--- config.mk ---
export PLATFORM = asap7
export DESIGN_NAME = dmem_access_ctrl
export DESIGN_NICKNAME = d
export VERILOG_FILES = /design/src/rtl/dmem_access_ctrl.sv
export SDC_FILE = /design/constraint.sdc
export NUM_CORES = 1
export LEC_CHECK = 0
export BUFFER_PORTS_ARGS = -buffer_cell BUFx2_ASAP7_75t_R
export CAP_MARGIN = 10
export CORE_MARGIN = 1
export CORE_UTILIZATION = 36
export CORNER = WC
export CTS_CLUSTER_DIAMETER = 40
export CTS_CLUSTER_SIZE = 24
export DETAILED_ROUTE_END_ITERATION = 8
export GPL_TIMING_DRIVEN = 0
export PLACE_DENSITY = 0.7
export SLEW_MARGIN = 20
export SYNTH_ARGS = -nofsm -noshare
export SYNTH_HDL_FRONTEND = slang
export SYNTH_SLANG_ARGS = --single-unit
--- constraint.sdc ---
# times in ps, capacitances in fF
create_clock -name clk -period 420 [get_ports clk]
set_input_delay 84 -clock clk [delete_from_list [all_inputs] [get_ports clk]]
set_output_delay 84 -clock clk [all_outputs]
set_load 10 [all_outputs]
--- src/rtl/dmem_access_ctrl.sv ---
// -----------------------------------------------------------------------------
// dmem_access_ctrl
//
// Load/store initiator sitting between the datapath and a byte-addressed,
// big-endian 16-bit data memory. One request is in flight at a time:
//   IDLE  -> accept a request (req_valid & req_ready)
//   READ  -> hold mem_read for RD_LAT cycles, then sample mem_rdata
//   WRITE -> one-cycle mem_write pulse (byte or word)
//   RESP  -> present the response until rsp_ready is seen
//
// Parameters:
//   RD_LAT      cycles mem_read is held before mem_rdata is sampled (1..15)
//   ALIGN_CHECK 1 = word access at an odd address is answered with rsp_err
//               and never reaches memory; 0 = passed through unchanged
//
// Ports:
//   clk, rst                 clock (posedge), synchronous active-high reset
//   req_valid / req_ready    request handshake (req_ready is combinational)
//   req_op                   00 LW, 01 LB, 10 SW, 11 SB
//   req_signed               LB only: 1 = sign-extend, 0 = zero-extend
//   req_addr, req_wdata      byte address, store data (SB uses [7:0])
//   rsp_valid / rsp_ready    response handshake
//   rsp_data, rsp_err        load result (0 for stores/errors), misalign flag
//   mem_addr, mem_wdata      memory address / write data (held until next accept)
//   mem_read, mem_write      memory strobes (never both high)
//   mem_str_byte             1 = byte store of mem_wdata[7:0]
//   mem_rdata                {M[addr], M[addr+1]}
// -----------------------------------------------------------------------------
module dmem_access_ctrl #(
  parameter int RD_LAT      = 1,
  parameter bit ALIGN_CHECK = 1'b1
) (
  input  logic        clk,
  input  logic        rst,
  input  logic        req_valid,
  output logic        req_ready,
  input  logic [1:0]  req_op,
  input  logic        req_signed,
  input  logic [15:0] req_addr,
  input  logic [15:0] req_wdata,
  output logic        rsp_valid,
  input  logic        rsp_ready,
  output logic [15:0] rsp_data,
  output logic        rsp_err,
  output logic [15:0] mem_addr,
  output logic [15:0] mem_wdata,
  output logic        mem_read,
  output logic        mem_write,
  output logic        mem_str_byte,
  input  logic [15:0] mem_rdata
);

  typedef enum logic [1:0] {
    IDLE  = 2'd0,
    READ  = 2'd1,
    WRITE = 2'd2,
    RESP  = 2'd3
  } state_t;

  // Counter value reached in the last mem_read cycle.
  localparam logic [3:0] LAT_LAST = 4'(RD_LAT - 1);

  state_t      state_reg, state_next;
  logic [3:0]  cnt_reg, cnt_next;
  logic        byte_reg, byte_next;       // captured op[0]: byte access
  logic        signed_reg, signed_next;
  logic [15:0] mem_addr_reg, mem_addr_next;
  logic [15:0] mem_wdata_reg, mem_wdata_next;
  logic        mem_read_reg, mem_read_next;
  logic        mem_write_reg, mem_write_next;
  logic        str_byte_reg, str_byte_next;
  logic        rsp_valid_reg, rsp_valid_next;
  logic        rsp_err_reg, rsp_err_next;
  logic [15:0] rsp_data_reg, rsp_data_next;

  logic accept;
  logic misaligned;

  // Big-endian: the byte at the requested address is the upper half of the
  // returned word.
  function automatic logic [15:0] extract_load(input logic is_byte,
                                               input logic sext,
                                               input logic [15:0] rdata);
    logic [15:0] result;
    logic [7:0]  b;
    b = rdata[15:8];
    if (!is_byte) begin
      result = rdata;
    end else if (sext) begin
      result = {{8{b[7]}}, b};
    end else begin
      result = {8'h00, b};
    end
    return result;
  endfunction

  assign req_ready  = (state_reg == IDLE) && !rst;
  assign accept     = req_valid && req_ready;
  // Word ops have op[0] == 0.
  assign misaligned = ALIGN_CHECK && !req_op[0] && req_addr[0];

  always_comb begin
    state_next     = state_reg;
    cnt_next       = cnt_reg;
    byte_next      = byte_reg;
    signed_next    = signed_reg;
    mem_addr_next  = mem_addr_reg;
    mem_wdata_next = mem_wdata_reg;
    mem_read_next  = mem_read_reg;
    mem_write_next = mem_write_reg;
    str_byte_next  = str_byte_reg;
    rsp_valid_next = rsp_valid_reg;
    rsp_err_next   = rsp_err_reg;
    rsp_data_next  = rsp_data_reg;

    case (state_reg)
      IDLE: begin
        if (accept) begin
          byte_next      = req_op[0];
          signed_next    = req_signed;
          mem_addr_next  = req_addr;
          mem_wdata_next = req_wdata;
          cnt_next       = 4'd0;
          if (misaligned) begin
            // Rejected before touching memory.
            state_next     = RESP;
            rsp_valid_next = 1'b1;
            rsp_err_next   = 1'b1;
            rsp_data_next  = 16'h0000;
          end else if (req_op[1]) begin
            state_next     = WRITE;
            mem_write_next = 1'b1;
            str_byte_next  = req_op[0];
          end else begin
            state_next     = READ;
            mem_read_next  = 1'b1;
          end
        end
      end

      READ: begin
        if (cnt_reg == LAT_LAST) begin
          // Edge ending the RD_LAT-th mem_read cycle: data is valid now.
          state_next     = RESP;
          mem_read_next  = 1'b0;
          rsp_valid_next = 1'b1;
          rsp_err_next   = 1'b0;
          rsp_data_next  = extract_load(byte_reg, signed_reg, mem_rdata);
        end else begin
          cnt_next = cnt_reg + 4'd1;
        end
      end

      WRITE: begin
        state_next     = RESP;
        mem_write_next = 1'b0;
        str_byte_next  = 1'b0;
        rsp_valid_next = 1'b1;
        rsp_err_next   = 1'b0;
        rsp_data_next  = 16'h0000;
      end

      RESP: begin
        if (rsp_ready) begin
          state_next     = IDLE;
          rsp_valid_next = 1'b0;
          rsp_err_next   = 1'b0;
          rsp_data_next  = 16'h0000;
        end
      end

      default: begin
        state_next     = IDLE;
        mem_read_next  = 1'b0;
        mem_write_next = 1'b0;
        str_byte_next  = 1'b0;
        rsp_valid_next = 1'b0;
      end
    endcase
  end

  always_ff @(posedge clk) begin
    if (rst) begin
      state_reg     <= IDLE;
      cnt_reg       <= 4'd0;
      byte_reg      <= 1'b0;
      signed_reg    <= 1'b0;
      mem_addr_reg  <= 16'h0000;
      mem_wdata_reg <= 16'h0000;
      mem_read_reg  <= 1'b0;
      mem_write_reg <= 1'b0;
      str_byte_reg  <= 1'b0;
      rsp_valid_reg <= 1'b0;
      rsp_err_reg   <= 1'b0;
      rsp_data_reg  <= 16'h0000;
    end else begin
      state_reg     <= state_next;
      cnt_reg       <= cnt_next;
      byte_reg      <= byte_next;
      signed_reg    <= signed_next;
      mem_addr_reg  <= mem_addr_next;
      mem_wdata_reg <= mem_wdata_next;
      mem_read_reg  <= mem_read_next;
      mem_write_reg <= mem_write_next;
      str_byte_reg  <= str_byte_next;
      rsp_valid_reg <= rsp_valid_next;
      rsp_err_reg   <= rsp_err_next;
      rsp_data_reg  <= rsp_data_next;
    end
  end

  assign rsp_valid    = rsp_valid_reg;
  assign rsp_data     = rsp_data_reg;
  assign rsp_err      = rsp_err_reg;
  assign mem_addr     = mem_addr_reg;
  assign mem_wdata    = mem_wdata_reg;
  assign mem_read     = mem_read_reg;
  assign mem_write    = mem_write_reg;
  assign mem_str_byte = str_byte_reg;

endmodule

After elaboration in Yosys (flattened, before gate mapping)
Cells that the tools add are included.
{"block": "totals", "reg_bits": 61, "latchBits": 0, "ram_bits": 0, "rom_bits": 0, "input_bits": 55, "elab_cells": 74, "mem_count": 0}
{"block": "classes", "addsub": 1, "mul": 0, "div_mod_pow": 0, "order_cmp": 0, "n_eq_ne": 11, "n_shift": 0, "mux": 35, "bitwise": 0, "n_reduce_logical": 15}
{"operator": "16-bit 2-to-1 mux", "n": 6}
{"operator": "16-bit case mux with 4 select lines", "n": 1}
{"operator": "2-bit inequality test (second input constant)", "n": 8}
{"operator": "1-bit 2-to-1 mux", "n": 14}
{"operator": "2-bit 2-to-1 mux", "n": 5}
{"operator": "4-bit 2-to-1 mux", "n": 2}
{"operator": "1-bit case mux with 4 select lines", "n": 2}
{"operator": "2-bit case mux with 4 select lines", "n": 1}
{"operator": "4-bit case mux with 2 select lines", "n": 1}
{"operator": "4-bit AND reduction", "n": 2}
{"operator": "1-bit case mux with 2 select lines", "n": 3}
{"operator": "3-bit AND reduction", "n": 2}
{"operator": "5-bit AND reduction", "n": 1}
{"operator": "4-bit by 1-bit adder with 4-bit output (second input constant)", "n": 1}
{"operator": "2-bit equality test (second input constant)", "n": 2}
{"operator": "4-bit zero test", "n": 1}
{"operator": "2-bit nonzero test", "n": 2}
{"operator": "1-bit logical AND", "n": 3}
{"operator": "2-bit by 1-bit equality test with 1-bit output (second input constant)", "n": 1}
{"operator": "1-bit zero test", "n": 2}
{"operator": "2-bit zero test", "n": 1}
{"operator": "2-bit AND reduction", "n": 1}

Logic depth before layout (Yosys ltp)
Gate-level depths: netlist (run 1).
{"block": "depth", "word_depth": 5, "mapped_depth": 9, "depth_no_buf": 5}

Worst setup path after synthesis (run 1)
Ideal clock, no wire load.
{"block": "synth_path", "kind": "reg2reg", "from": "register cnt_reg[0]", "to": "register rsp_valid_reg, in the netlist rsp_valid", "setup_time_ps": 28.3, "arrival_ps": 376.7, "setup_slack_ps": 15.0, "path_stages_with_launch": 9, "period_less_slack_ps": 405.0, "path_cell_list": "DFFHQNx1 -> AND4x1 -> OR3x1 -> BUFx6f -> AND4x1 -> BUFx6f -> BUFx12f -> OA21x2 -> OA21x2"}
{"block": "synth_between", "elab_chain_cells": 3}
{"item": "start, declared", "line_no": "64", "text": "logic [3:0] cnt_reg, cnt_next;"}
{"item": "start signal, assigned", "line_no": "198", "text": "cnt_reg <= cnt_next;"}
{"item": "4-bit zero test", "line_no": "142", "text": "if (cnt_reg == LAT_LAST) begin"}
{"item": "2-bit inequality test (no line)"}
{"item": "4-bit AND reduction (no line)"}
{"item": "end signal, assigned", "line_no": "206", "text": "rsp_valid_reg <= rsp_valid_next;"}
{"item": "end, declared", "line_no": "72", "text": "logic rsp_valid_reg, rsp_valid_next;"}
No other way between the ends.
A chain may end at the register's enable or synchronous reset.

Worst setup path after layout (run 1)
{"block": "layout_path", "from": "register state_reg[0]", "to": "register rsp_data_reg[7], in the netlist rsp_data[7]"}
{"block": "layout_between", "elab_chain_cells": 5, "word_cells_on_any_way": 12}
{"item": "start, declared", "line_no": "63", "text": "state_t state_reg, state_next;"}
{"item": "start signal, assigned", "line_no": "197", "text": "state_reg <= state_next;"}
{"item": "2-bit zero test", "line_no": "97, 116"}
{"item": "1-bit logical AND", "line_no": "97", "text": "assign req_ready = (state_reg == IDLE) && !rst;"}
{"item": "1-bit logical AND", "line_no": "98", "text": "assign accept = req_valid && req_ready;"}
{"item": "2-bit inequality test (no line)"}
{"item": "4-bit AND reduction (no line)"}
{"item": "end signal, assigned", "line_no": "208", "text": "rsp_data_reg <= rsp_data_next;"}
{"item": "end, declared", "line_no": "74", "text": "logic [15:0] rsp_data_reg, rsp_data_next;"}
Parallel ways exist; a longest one is shown, timed or not.

==> impl_table.tex, run 1 <==
\begin{tabular}{lr}
\hline
Metric & Value \\
\hline
\multicolumn{2}{l}{\textbf{Synth}} \\
\quad Fraction of post-synthesis cell area in the top cell type by area & 0.437 \\
\quad Post-synthesis instance area & 40.7 um2 \\
\quad Sequential-to-total area share from yosys stat & 0.437 \\
\quad Fraction of registers with async set or reset after synthesis & 0 \\
\quad Synth cell types & 25 \\
\quad Cell with the most instances after synthesis & INVx1\_ASAP7\_75t\_R \\
\quad Mean cell area of the mapped netlist & around 0.12 um2 \\
\quad Most used flip-flop cell after synthesis & DFFHQNx1\_ASAP7\_75t\_R \\
\quad Post-Synthesis Net Count & between 300 and 400 \\
\quad Ranking of synthesized cells by area & DFFHQNx1\_ASAP7\_75t\_R, AO21x1\_ASAP7\_75t\_R, AND3x1\_ASAP7\_75t\_R \\
\quad Yosys Warn Count & 1 \\
\quad Dominant cell type by area after synthesis & DFFHQNx1\_ASAP7\_75t\_R \\
\quad Most frequent cells after synthesis & INVx1\_ASAP7\_75t\_R, AO21x1\_ASAP7\_75t\_R, DFFHQNx1\_ASAP7\_75t\_R \\
\quad Post-synthesis cell count & 343 \\
\quad Seq cells post-synth & approximately 60 \\
\multicolumn{2}{l}{\textbf{CTS}} \\
\quad Max Root-Sink Buffers & 2 \\
\quad Total CTS buffers & 9 \\
\quad CTS sink cnt & 61 \\
\quad Clock-pin slew on the worst setup and hold paths & between 50 and 60 ps \\
\quad H-tree levels & 3 \\
\quad CTS tree & built \\
\quad Worst-skew pair later-pin latency & 94 ps \\
\quad Root buf cell & BUFx2\_ASAP7\_75t\_R \\
\multicolumn{2}{l}{\textbf{Worst setup path}} \\
\quad Element type at the critical path end & register \\
\quad Type of origin of the critical path & register \\
\quad Critical-path cell with the highest stage delay & DFFHQNx1\_ASAP7\_75t\_R \\
\quad Required time of the critical path & just under 500 ps \\
\quad Data arrival time at the worst-slack endpoint & 479 ps \\
\quad Most used cell along the critical path & AND3x1\_ASAP7\_75t\_R \\
\quad Highest net fanout along the worst path & 10 \\
\quad CP max stage delay & about 110 ps \\
\quad Worst path cell trace & BUFx6f, INVx1, AND3x1, BUFx2, AND3x1, AO21x1 \\
\quad Worst setup path class & register to register \\
\multicolumn{2}{l}{\textbf{Drt}} \\
\quad Detailed router's first-iteration violation count & 51 \\
\quad Via density per instance & 5.96 \\
\quad Total routed wirelength & 936 um \\
\quad Sum of routed wire segments on M2 & 373 um \\
\quad Number of remaining DRC errors & 0 \\
\quad Length of routed M3 wiring & 385 um \\
\quad Number of iterations in the first detailed-routing pass & 2 \\
\quad Average wire length per cell after detail routing & approximately 1.7 um \\
\quad Detail Route Antenna Nets & 0 \\
\quad Total number of vias & 3336 \\
\quad WL M4 & about 150 um \\
\multicolumn{2}{l}{\textbf{Final layout}} \\
\quad Layout Area Growth over Synthesis & 32.4\% \\
\quad Post-layout util & 0.484 \\
\quad Layout fillers & approximately 600 \\
\quad ANT cells & 0 \\
\quad Non-filler instance count after layout & between 500 and 600 \\
\quad Number of nets at the end of the flow & roughly 530 \\
\quad Proportion of layout cells with a drive suffix above 1 & 0.405 \\
\multicolumn{2}{l}{\textbf{STA}} \\
\quad Setup repair after global routing missed its margin & true \\
\quad Count of final hold-check violations & 0 \\
\quad Setup-failing EPs final & 0 \\
\quad Slew Limit Headroom & 0.665 \\
\quad Post-route minimum period & 408 ps \\
\quad Worst-case hold slack & around 14 ps \\
\quad Final sum of negative setup slack & 0 ps \\
\quad Tightest Pin Transition & 107 ps \\
\quad Final critical-path share of the clock period & 0.973 \\
\quad Clk\_skew & $\sim$9.5 ps \\
\quad Max Clk Rate & $\sim$2.4 GHz \\
\quad Max Slew Vio Count & 0 \\
\multicolumn{2}{l}{\textbf{Global routing}} \\
\quad Pin count of the biggest net entering global routing & 11 \\
\quad First-pass GRT wire length & around 1400 um \\
\quad Total congestion overflow & 0 \\
\quad Number of global-route vias before repair & between 3k and 4k \\
\quad All-Layer GR Usage & 0.0696 \\
\multicolumn{2}{l}{\textbf{Run status}} \\
\quad Result of the run & complete, no violations \\
\multicolumn{2}{l}{\textbf{Placed design}} \\
\quad Post-DP HPWL & 682 um \\
\quad Count of buffers from port buffering & $\sim$110 \\
\quad GP Congestion & roughly 0.55 \\
\quad Cell count after placement & 528 \\
\multicolumn{2}{l}{\textbf{Floorplanning}} \\
\quad Total I/O pin count & around 110 \\
\quad Cell Rows & 39 \\
\quad Effective utilization at floorplan & 0.365 \\
\quad Placeable core area & between 100 and 150 um2 \\
\quad Die outline area & roughly 160 um2 \\
\quad X dimension of the die & $\sim$13 um \\
\quad Die boundary height & approximately 13 um \\
\multicolumn{2}{l}{\textbf{Power and ir drop}} \\
\quad Lkg Pwr & between 700 and 800 nW \\
\quad Worst-case vdd ir drop & $\sim$3.7 mV \\
\quad Power Dens Cells & 7420 nW/um2 \\
\multicolumn{2}{l}{\textbf{Worst hold path}} \\
\quad Hold Crit Class & input pin to register \\
\multicolumn{2}{l}{\textbf{Run}} \\
\quad Maximum capacitance violations & 0 \\
\hline
\end{tabular}
final timing paths:
path                                                start                        end  slack [ps]  cells past startpoint
worst max-delay path            state_reg[0]$_SDFFE_PP0P_   rsp_data[7]$_SDFFE_PP0P_          12                      6
worst min-delay path                         req_addr[13]  mem_addr[13]$_SDFFE_PP0P_          14                      2
worst max register to register  state_reg[0]$_SDFFE_PP0P_   rsp_data[7]$_SDFFE_PP0P_          12                      6
worst min register to register       rsp_err$_SDFFE_PP0P_       rsp_err$_SDFFE_PP0P_          96                      2
report_power, final:
group	switching (mW)	internal, mW	total, mW
Combinational	0.0845	0.0506	0.136
Clock	0.0491	0.0558	0.105
Sequential	0.00529	0.154	0.159
Total	0.139	0.260	0.400
area by class of cell:
class / instances / area [um2] / area share
well taps: 78 / 2.27 / 0.0422
clock buffers: 15 / 1.72 / 0.0319
flip-flops and latches: 61 / 17.8 / 0.330
clock inverters: 1 / 0.0729 / 0.00135
repair buffers: 123 / 9.04 / 0.168
multi-input cells: 190 / 17.7 / 0.328
plain buffers: 25 / 2.39 / 0.0444
inverters: 67 / 2.93 / 0.0544
cells by family (layout without fill, tap and decap cells):
group                  Yosys count  after routing  share of synthesized area
buffers and inverters           92            231                      0.129
DFF                             61             61                      0.437
and+or+nand+nor                101            101                      0.222
AOI/OAI and AO/OA               89             89                      0.212
placed cells by master (no fill, tap or decap), drive strengths merged, types with 3 or more instances in the layout:
| cell type | n |
|---|---|
| AND2 | 9 |
| AND3 | 54 |
| AND4 | 3 |
| AO21 | 69 |
| AO221 | 3 |
| AOI21 | 3 |
| BUF | 163 |
| DFFHQN | 61 |
| INV | 68 |
| NAND2 | 6 |
| NOR2 | 20 |
| OA21 | 6 |
| OA211 | 3 |
| OR3 | 8 |
worst max-delay path, delay by kind of cell, from the launching register on:
family	cells	cell delay [ps]
AO/OA/AOI/OAI	1	25
AND/OR/NAND/NOR	2	118
buffers and inverters	3	129
flip-flops	1	110
through the flow:
step	power, mW	worst slack (ps)	instance area (um2)
after CTS	0.397	0.621	52.9
after floorplan	0.268	15.0	40.7
after global routing	0.412	-6.02	53.9
final	0.400	11.5	53.9
after global placement	0.294	-1.41	50.8
after detailed placement	0.295	-6.35	50.8
layer usage:
layer / track usage / share of wire / vias to the layer above
M7: 0 / 0 / -
M2: 0.155 / 0.40 / 1676
M1: - / - / 1378
M4: 0.0585 / 0.16 / 51
M6: 0 / 0 / 0
M5: 0.0196 / 0.030 / 0
M3: 0.114 / 0.41 / 231
what timing repair did:
| action | CTS | global route |
|---|---|---|
| gates cloned | 0 | 2 |
| endpoints found under the setup margin | 10 | 26 |
| setup buffers | 4 | 10 |
| gates resized for setup | 2 | 4 |
| hold buffers | 0 | 0 |
| pin swaps | 1 | 0 |
No activity file was read; power rests on OpenSTA's default activity.
==> run 2, diff against run 1 <==
==> constraint.sdc (replaced) <==
# times in ps, capacitances in fF
create_clock -name clk -period 410 [get_ports clk]
set_input_delay 82 -clock clk [delete_from_list [all_inputs] [get_ports clk]]
set_output_delay 82 -clock clk [all_outputs]
set_load 5 [all_outputs]
==> run 2 against run 1 <==
- critical path depth is 2 higher
- clock power is essentially flat
- flip-flop and latch count unchanged
- non-clock buffer count shrank 2
- maximum frequency increased by 0.63%
==> impl_table.tex, run 2 (synthesis results as in run 1) <==
\begin{tabular}{lr}
\hline
Metric & Value \\
\hline
\multicolumn{2}{l}{\textbf{Run status}} \\
\quad Result of the run & complete, no violations \\
\multicolumn{2}{l}{\textbf{Floorplanning}} \\
\quad Total I/O pin count & 109 (unchanged) \\
\quad X dimension of the die & 12.6 um (unchanged) \\
\quad Die outline area & 160 um2 (unchanged) \\
\quad Die boundary height & 12.6 um (unchanged) \\
\quad Placeable core area & 111 um2 (unchanged) \\
\quad Cell Rows & 39 (unchanged) \\
\quad Effective utilization at floorplan & 0.365 (unchanged) \\
\multicolumn{2}{l}{\textbf{Worst setup path}} \\
\quad Type of origin of the critical path & register \\
\quad Element type at the critical path end & register \\
\quad Highest net fanout along the worst path & 10 (unchanged) \\
\quad Worst setup path class & register to register \\
\quad Data arrival time at the worst-slack endpoint & 478 ps (about the same) \\
\quad Required time of the critical path & 482 ps (-8 ps) \\
\multicolumn{2}{l}{\textbf{Final layout}} \\
\quad Post-layout util & 0.482 (-0.00118) \\
\quad Most common cell after layout, fill and taps aside & BUFx2\_ASAP7\_75t\_R \\
\quad Commonest non-fill, non-tap cells in the layout & BUFx2\_ASAP7\_75t\_R, INVx1\_ASAP7\_75t\_R, AO21x1\_ASAP7\_75t\_R, DFFHQNx1\_ASAP7\_75t\_R, AND3x1\_ASAP7\_75t\_R \\
\quad Layout Area Growth over Synthesis & 32.1\% \\
\quad Proportion of layout cells with a drive suffix above 1 & 0.404 (about the same) \\
\quad ANT cells & 0 (unchanged) \\
\quad Layout fillers & 610 (-0.16\%) \\
\quad Number of nets at the end of the flow & 530 (-0.38\%) \\
\multicolumn{2}{l}{\textbf{Global routing}} \\
\quad Number of global-route vias before repair & 3178 (+1.7\%) \\
\quad Pin count of the biggest net entering global routing & 11 (unchanged) \\
\quad Total congestion overflow & 0 (unchanged) \\
\quad First-pass GRT wire length & 1470 um (+1.6\%) \\
\quad All-Layer GR Usage & 0.0707 (+0.00104) \\
\multicolumn{2}{l}{\textbf{STA}} \\
\quad Slew Limit Headroom & 0.656 (-0.00955) \\
\quad Setup-failing EPs final & 0 (unchanged) \\
\quad Max Clk Rate & 2.46 GHz (+0.63\%) \\
\quad Clk\_skew & 8.53 ps (-1.01 ps) \\
\quad Tightest Pin Transition & 110 ps (+3.06 ps) \\
\quad Count of final hold-check violations & 0 (unchanged) \\
\quad Final critical-path share of the clock period & 0.990 (+0.0175) \\
\quad Post-route minimum period & 406 ps (-2.57 ps) \\
\quad Setup repair after global routing missed its margin & true \\
\quad Max Slew Vio Count & 0 (unchanged) \\
\quad Final sum of negative setup slack & 0 ps (unchanged) \\
\multicolumn{2}{l}{\textbf{CTS}} \\
\quad Max Root-Sink Buffers & 2 (unchanged) \\
\quad CTS tree & built \\
\quad Root buf cell & BUFx2\_ASAP7\_75t\_R \\
\quad Clock-pin slew on the worst setup and hold paths & 49 ps (-3 ps) \\
\quad Total CTS buffers & 9 (unchanged) \\
\quad H-tree levels & 3 (unchanged) \\
\quad Worst-skew pair later-pin latency & 93 ps (about the same) \\
\quad CTS sink cnt & 61 (unchanged) \\
\multicolumn{2}{l}{\textbf{Power and ir drop}} \\
\quad Power Dens Cells & 7190 nW/um2 (-3.2\%) \\
\quad Worst-case vdd ir drop & 3.81 mV (+2.0\%) \\
\quad Lkg Pwr & 716 nW (-0.13\%) \\
\multicolumn{2}{l}{\textbf{Drt}} \\
\quad Total routed wirelength & 920 um (-1.7\%) \\
\quad Total number of vias & 3315 (-0.63\%) \\
\quad Detailed router's first-iteration violation count & 51 (unchanged) \\
\quad Via density per instance & 5.94 (-0.27\%) \\
\quad Number of iterations in the first detailed-routing pass & 3 (+1) \\
\quad Number of remaining DRC errors & 0 (unchanged) \\
\quad Average wire length per cell after detail routing & 1.65 um (-1.4\%) \\
\quad Detail Route Antenna Nets & 0 (unchanged) \\
\multicolumn{2}{l}{\textbf{Placed design}} \\
\quad GP Congestion & 0.548 (unchanged) \\
\quad Count of buffers from port buffering & 107 (unchanged) \\
\quad Post-DP HPWL & 682 um (unchanged) \\
\multicolumn{2}{l}{\textbf{Worst hold path}} \\
\quad Hold Crit Class & input pin to register \\
\multicolumn{2}{l}{\textbf{Run}} \\
\quad Maximum capacitance violations & 0 (unchanged) \\
\hline
\end{tabular}
-- run 2: changes by cell type in the layout (fill, tap and decap cells not counted), sizes merged --
cell | previous run | this run
BUF | 163 | 161
-- run 2: power by group --
group / switching (mW) / internal, mW / total (mW) / leakage, nW
sequential: 0.00510 / 0.158 / 0.163 / 161
combinational: 0.0644 / 0.0515 / 0.116 / 524
clock: 0.0497 / 0.0572 / 0.107 / 30.3
-- run 2: area by class of cell --
type,instances,area [um2],area share
clock inverters,1,0.0729,0.00136
clock buffers,15,1.72,0.0320
multi-input cells,190,17.7,0.329
inverters,67,2.95,0.0548
repair buffers,121,8.92,0.166
flip-flops and latches,61,17.8,0.331
well taps,78,2.27,0.0423
plain buffers,25,2.36,0.0439
-- run 2: through the flow --
step                instances  power [mW]  hold WS [ps]  worst slack, ps  cell area [um2]
CTS                       555       0.387          8.09             1.52             53.4
global placement          528       0.279          90.4            -11.4             50.8
finish                    558       0.386          12.8             4.08             53.8
global route              558       0.398          2.35            -8.02             53.8
floorplan                 343       0.252          87.3             5.04             40.7
detailed placement        528       0.280          93.4            -16.4             50.8
-- run 2: routing by layer --
layer  global-route usage  vias to the layer above  wire length (um)
M3                  0.118                      237               379
M4                 0.0567                       50               147
M7                      0                        -                 0
M1                      -                     1374                 -
M5                 0.0196                        0                25
M2                  0.157                     1654               367
M6                      0                        0                 0
-- run 2: worst paths after layout --
check                     startpoint                        end  slack [ps]  cells past startpoint
max          cnt_reg[0]$_SDFFE_PP0P_     rsp_valid$_SDFFE_PP0P_           4                      8
min                     req_wdata[7]  mem_wdata[7]$_SDFFE_PP0P_          13                      2
max reg2reg  cnt_reg[0]$_SDFFE_PP0P_     rsp_valid$_SDFFE_PP0P_           4                      8
min reg2reg     rsp_err$_SDFFE_PP0P_       rsp_err$_SDFFE_PP0P_          96                      2
-- run 2: worst max-delay path: stages (launching register included) --
cell	delay, ps
DFFHQNx1_ASAP7_75t_R	91
AND4x1_ASAP7_75t_R	56
OR3x1_ASAP7_75t_R	32
BUFx6f_ASAP7_75t_R	26
AND4x2_ASAP7_75t_R	57
BUFx6f_ASAP7_75t_R	33
BUFx12f_ASAP7_75t_R	27
OA21x2_ASAP7_75t_R	31
OA21x2_ASAP7_75t_R	31
-- run 2: timing repair --
action                                  4_1_cts  5_1_grt
endpoints found under the setup margin       33       36
hold buffers                                  0        1
pin swaps                                     2        4
gates resized for setup                       1        5
cloned                                        1        0
hold endpoints to repair                      0        1
setup buffers                                10        2
==> run 3, diff against run 2 <==
Clock period 410 ps to 380 ps, I/O delays scaled along.
==> run 3 against run 2 <==
- the flow now finishes with violations (negative setup slack)
- design area grew 0.24%
- setup slack lost 21 ps
- sequential power grew 8%
- wire length shrank 0.11%
- clock skew shrank 0.47 ps
- combinational power grew 10%
- worst hold slack lost 2.2 ps
- non-clock buffer count grew 6
- flip-flop and latch count is the same
- die area is the same
- register-to-register slack lost 21 ps
- critical path type unchanged
- largest cell class unchanged
==> impl_table.tex, run 3 (synthesis results as in run 1) <==
\begin{tabular}{lr}
\hline
Metric & Value \\
\hline
\multicolumn{2}{l}{\textbf{Worst setup path}} \\
\quad CP max stage delay & 91 ps (about the same) \\
\quad Element type at the critical path end & register \\
\quad Worst path bufs/invs & 3 (unchanged) \\
\quad Gate family responsible for the most delay along the worst path & simple AND/OR/NAND/NOR gates \\
\quad Worst path cell trace & BUFx3, NAND2x2, AO21x1, AND4x1, BUFx6f, BUFx12f, AND3x1, AO21x2 \\
\quad Type of origin of the critical path & register \\
\quad Required time of the critical path & 452 ps (-30 ps) \\
\quad Highest net fanout along the worst path & 10 (unchanged) \\
\quad Worst setup path class & register to register \\
\quad Logic depth of the worst register-to-register path & 8 (unchanged) \\
\quad Critical Path Stages & 8 (unchanged) \\
\quad Data arrival time at the worst-slack endpoint & 469 ps (-9 ps) \\
\quad Critical-path cell with the highest stage delay & DFFHQNx1\_ASAP7\_75t\_R \\
\multicolumn{2}{l}{\textbf{Worst hold path}} \\
\quad Hold Crit Class & input pin to register \\
\quad Number of instances on the worst hold path & 2 (unchanged) \\
\multicolumn{2}{l}{\textbf{Power and ir drop}} \\
\quad Power Dens Cells & 7350 nW/um2 (+2.3\%) \\
\quad Lkg Pwr & 717 nW (+0.23\%) \\
\quad Worst-case vdd ir drop & 2.49 mV (-35\%) \\
\multicolumn{2}{l}{\textbf{Final layout}} \\
\quad Post-route cell area & 53.9 um2 (+0.24\%) \\
\quad Number of nets at the end of the flow & 536 (+1.1\%) \\
\quad Layout fillers & 615 (+0.82\%) \\
\quad ANT cells & 0 (unchanged) \\
\quad Proportion of layout cells with a drive suffix above 1 & 0.414 (+0.0103) \\
\quad Layout Area Growth over Synthesis & 32.4\% \\
\quad Most common cell after layout, fill and taps aside & BUFx2\_ASAP7\_75t\_R \\
\quad Commonest non-fill, non-tap cells in the layout & BUFx2\_ASAP7\_75t\_R, INVx1\_ASAP7\_75t\_R, AO21x1\_ASAP7\_75t\_R, DFFHQNx1\_ASAP7\_75t\_R, AND3x1\_ASAP7\_75t\_R \\
\multicolumn{2}{l}{\textbf{CTS}} \\
\quad CTS tree & built \\
\quad Total CTS buffers & 9 (unchanged) \\
\quad H-tree levels & 3 (unchanged) \\
\quad Clock-pin slew on the worst setup and hold paths & 46 ps (-3 ps) \\
\quad CTS sink cnt & 61 (unchanged) \\
\quad Worst-skew pair later-pin latency & 91 ps (-2 ps) \\
\quad Root buf cell & BUFx2\_ASAP7\_75t\_R \\
\quad Max Root-Sink Buffers & 2 (unchanged) \\
\multicolumn{2}{l}{\textbf{Placed design}} \\
\quad Count of buffers from port buffering & 107 (unchanged) \\
\quad Post-DP HPWL & 679 um (-0.45\%) \\
\quad Dpl cell area & 50.8 um2 (unchanged) \\
\quad GP Congestion & 0.540 (-1.5\%) \\
\multicolumn{2}{l}{\textbf{STA}} \\
\quad Setup-failing EPs final & 10 (+10) \\
\quad Post-route minimum period & 397 ps (-8.57 ps) \\
\quad Final critical-path setup slack & -17.3 ps (-21.4 ps) \\
\quad Count of final hold-check violations & 0 (unchanged) \\
\quad Setup repair after global routing missed its margin & true \\
\quad Final critical-path share of the clock period & 1.05 (+0.0556) \\
\quad Worst-case hold slack & 10.6 ps (-2.25 ps) \\
\quad Tightest Pin Transition & 92.5 ps (-17.7 ps) \\
\quad Max Clk Rate & 2.52 GHz (+2.2\%) \\
\quad Clk\_skew & 8.06 ps (-0.468 ps) \\
\quad Slew Limit Headroom & 0.711 (+0.0552) \\
\quad Max Slew Vio Count & 0 (unchanged) \\
\multicolumn{2}{l}{\textbf{Global routing}} \\
\quad Total congestion overflow & 0 (unchanged) \\
\quad Pin count of the biggest net entering global routing & 11 (unchanged) \\
\quad Number of global-route vias before repair & 3140 (-1.2\%) \\
\quad All-Layer GR Usage & 0.0698 (-0.000889) \\
\quad First-pass GRT wire length & 1460 um (-0.41\%) \\
\multicolumn{2}{l}{\textbf{Drt}} \\
\quad Detail Route Antenna Nets & 0 (unchanged) \\
\quad Number of remaining DRC errors & 0 (unchanged) \\
\quad Total routed wirelength & 919 um (-0.11\%) \\
\quad Via density per instance & 5.79 (-2.5\%) \\
\quad Detailed router's first-iteration violation count & 36 (-29\%) \\
\quad Number of iterations in the first detailed-routing pass & 3 (unchanged) \\
\quad Total number of vias & 3262 (-1.6\%) \\
\quad Average wire length per cell after detail routing & 1.63 um (-1.0\%) \\
\multicolumn{2}{l}{\textbf{Run status}} \\
\quad Violations in the final reports & negative setup slack \\
\quad Result of the run & complete, but fails checks \\
\multicolumn{2}{l}{\textbf{Floorplanning}} \\
\quad Placeable core area & 111 um2 (unchanged) \\
\quad Die outline area & 160 um2 (unchanged) \\
\quad X dimension of the die & 12.6 um (unchanged) \\
\quad Cell Rows & 39 (unchanged) \\
\quad Die boundary height & 12.6 um (unchanged) \\
\quad Effective utilization at floorplan & 0.365 (unchanged) \\
\quad Total I/O pin count & 109 (unchanged) \\
\multicolumn{2}{l}{\textbf{Run}} \\
\quad Maximum capacitance violations & 0 (unchanged) \\
\hline
\end{tabular}
## run 3: cell count changes in the layout (fill, tap and decap cells not counted), moves of 2 or more
cell	delta
BUFx3_ASAP7_75t_R	+4
AND3x1_ASAP7_75t_R	-2
AND3x2_ASAP7_75t_R	+2
BUFx2_ASAP7_75t_R	+2
## run 3: cell type report
class | instances | area, um2 | area share
inverter | 67 | 2.96 | 0.0549
timing repair buffer | 128 | 9.46 | 0.176
tap | 78 | 2.27 | 0.0422
clock buffer | 15 | 1.36 | 0.0252
buffer | 24 | 2.36 | 0.0438
sequential | 61 | 17.8 | 0.330
multi-input combinational | 190 | 17.7 | 0.328
## run 3: repair_timing
item,CTS,global route
endpoints found under the hold margin,0,4
setup buffers,14,2
endpoints found under the setup margin,40,51
cloned,1,0
pin swaps,6,6
gates resized for setup,7,10
hold buffers,0,4
## run 3: metrics by stage
step	instances	util	setup slack (ps)	power [mW]	setup TNS [ps]
CTS	558	0.479	-16.6	0.397	-157
detailed placement	528	0.456	-41.9	0.302	-1068
global placement	528	0.456	-41.6	0.301	-1008
finish	563	0.484	-17.3	0.396	-139
floorplan	343	-	-25.0	0.272	-220
global route	563	0.484	-26.5	0.409	-257
## run 3: report_power, final
| part | switching [mW] | internal (mW) |
|---|---|---|
| sequential | 0.00550 | 0.170 |
| combinational | 0.0698 | 0.0574 |
| clock | 0.0501 | 0.0422 |
## run 3: layer usage
metal | track usage | part of all wire | vias to the layer above | wire (um)
M1 | - | - | 1385 | -
M2 | 0.159 | 0.41 | 1613 | 379
M3 | 0.117 | 0.42 | 217 | 383
M4 | 0.0535 | 0.14 | 47 | 132
M5 | 0.0173 | 0.025 | 0 | 23
M6 | 0 | 0 | 0 | 0
M7 | 0 | 0 | - | 0
## run 3: worst register-to-register path: cells and delay by family, from the launching register on
family | cells | stage delay (ps)
DFF | 1 | 91
AOI/OAI and AO/OA | 2 | 59
and+or+nand+nor | 3 | 126
buffers and inverters | 3 | 102
## run 3: worst paths after layout
check,slack [ps],start,to
max,-17,state_reg[0]$_SDFFE_PP0P_,rsp_data[11]$_SDFFE_PP0P_
min,11,req_addr[1],mem_addr[1]$_SDFFE_PP0P_
max reg2reg,-17,state_reg[0]$_SDFFE_PP0P_,rsp_data[11]$_SDFFE_PP0P_
min reg2reg,94,rsp_err$_SDFFE_PP0P_,rsp_err$_SDFFE_PP0P_
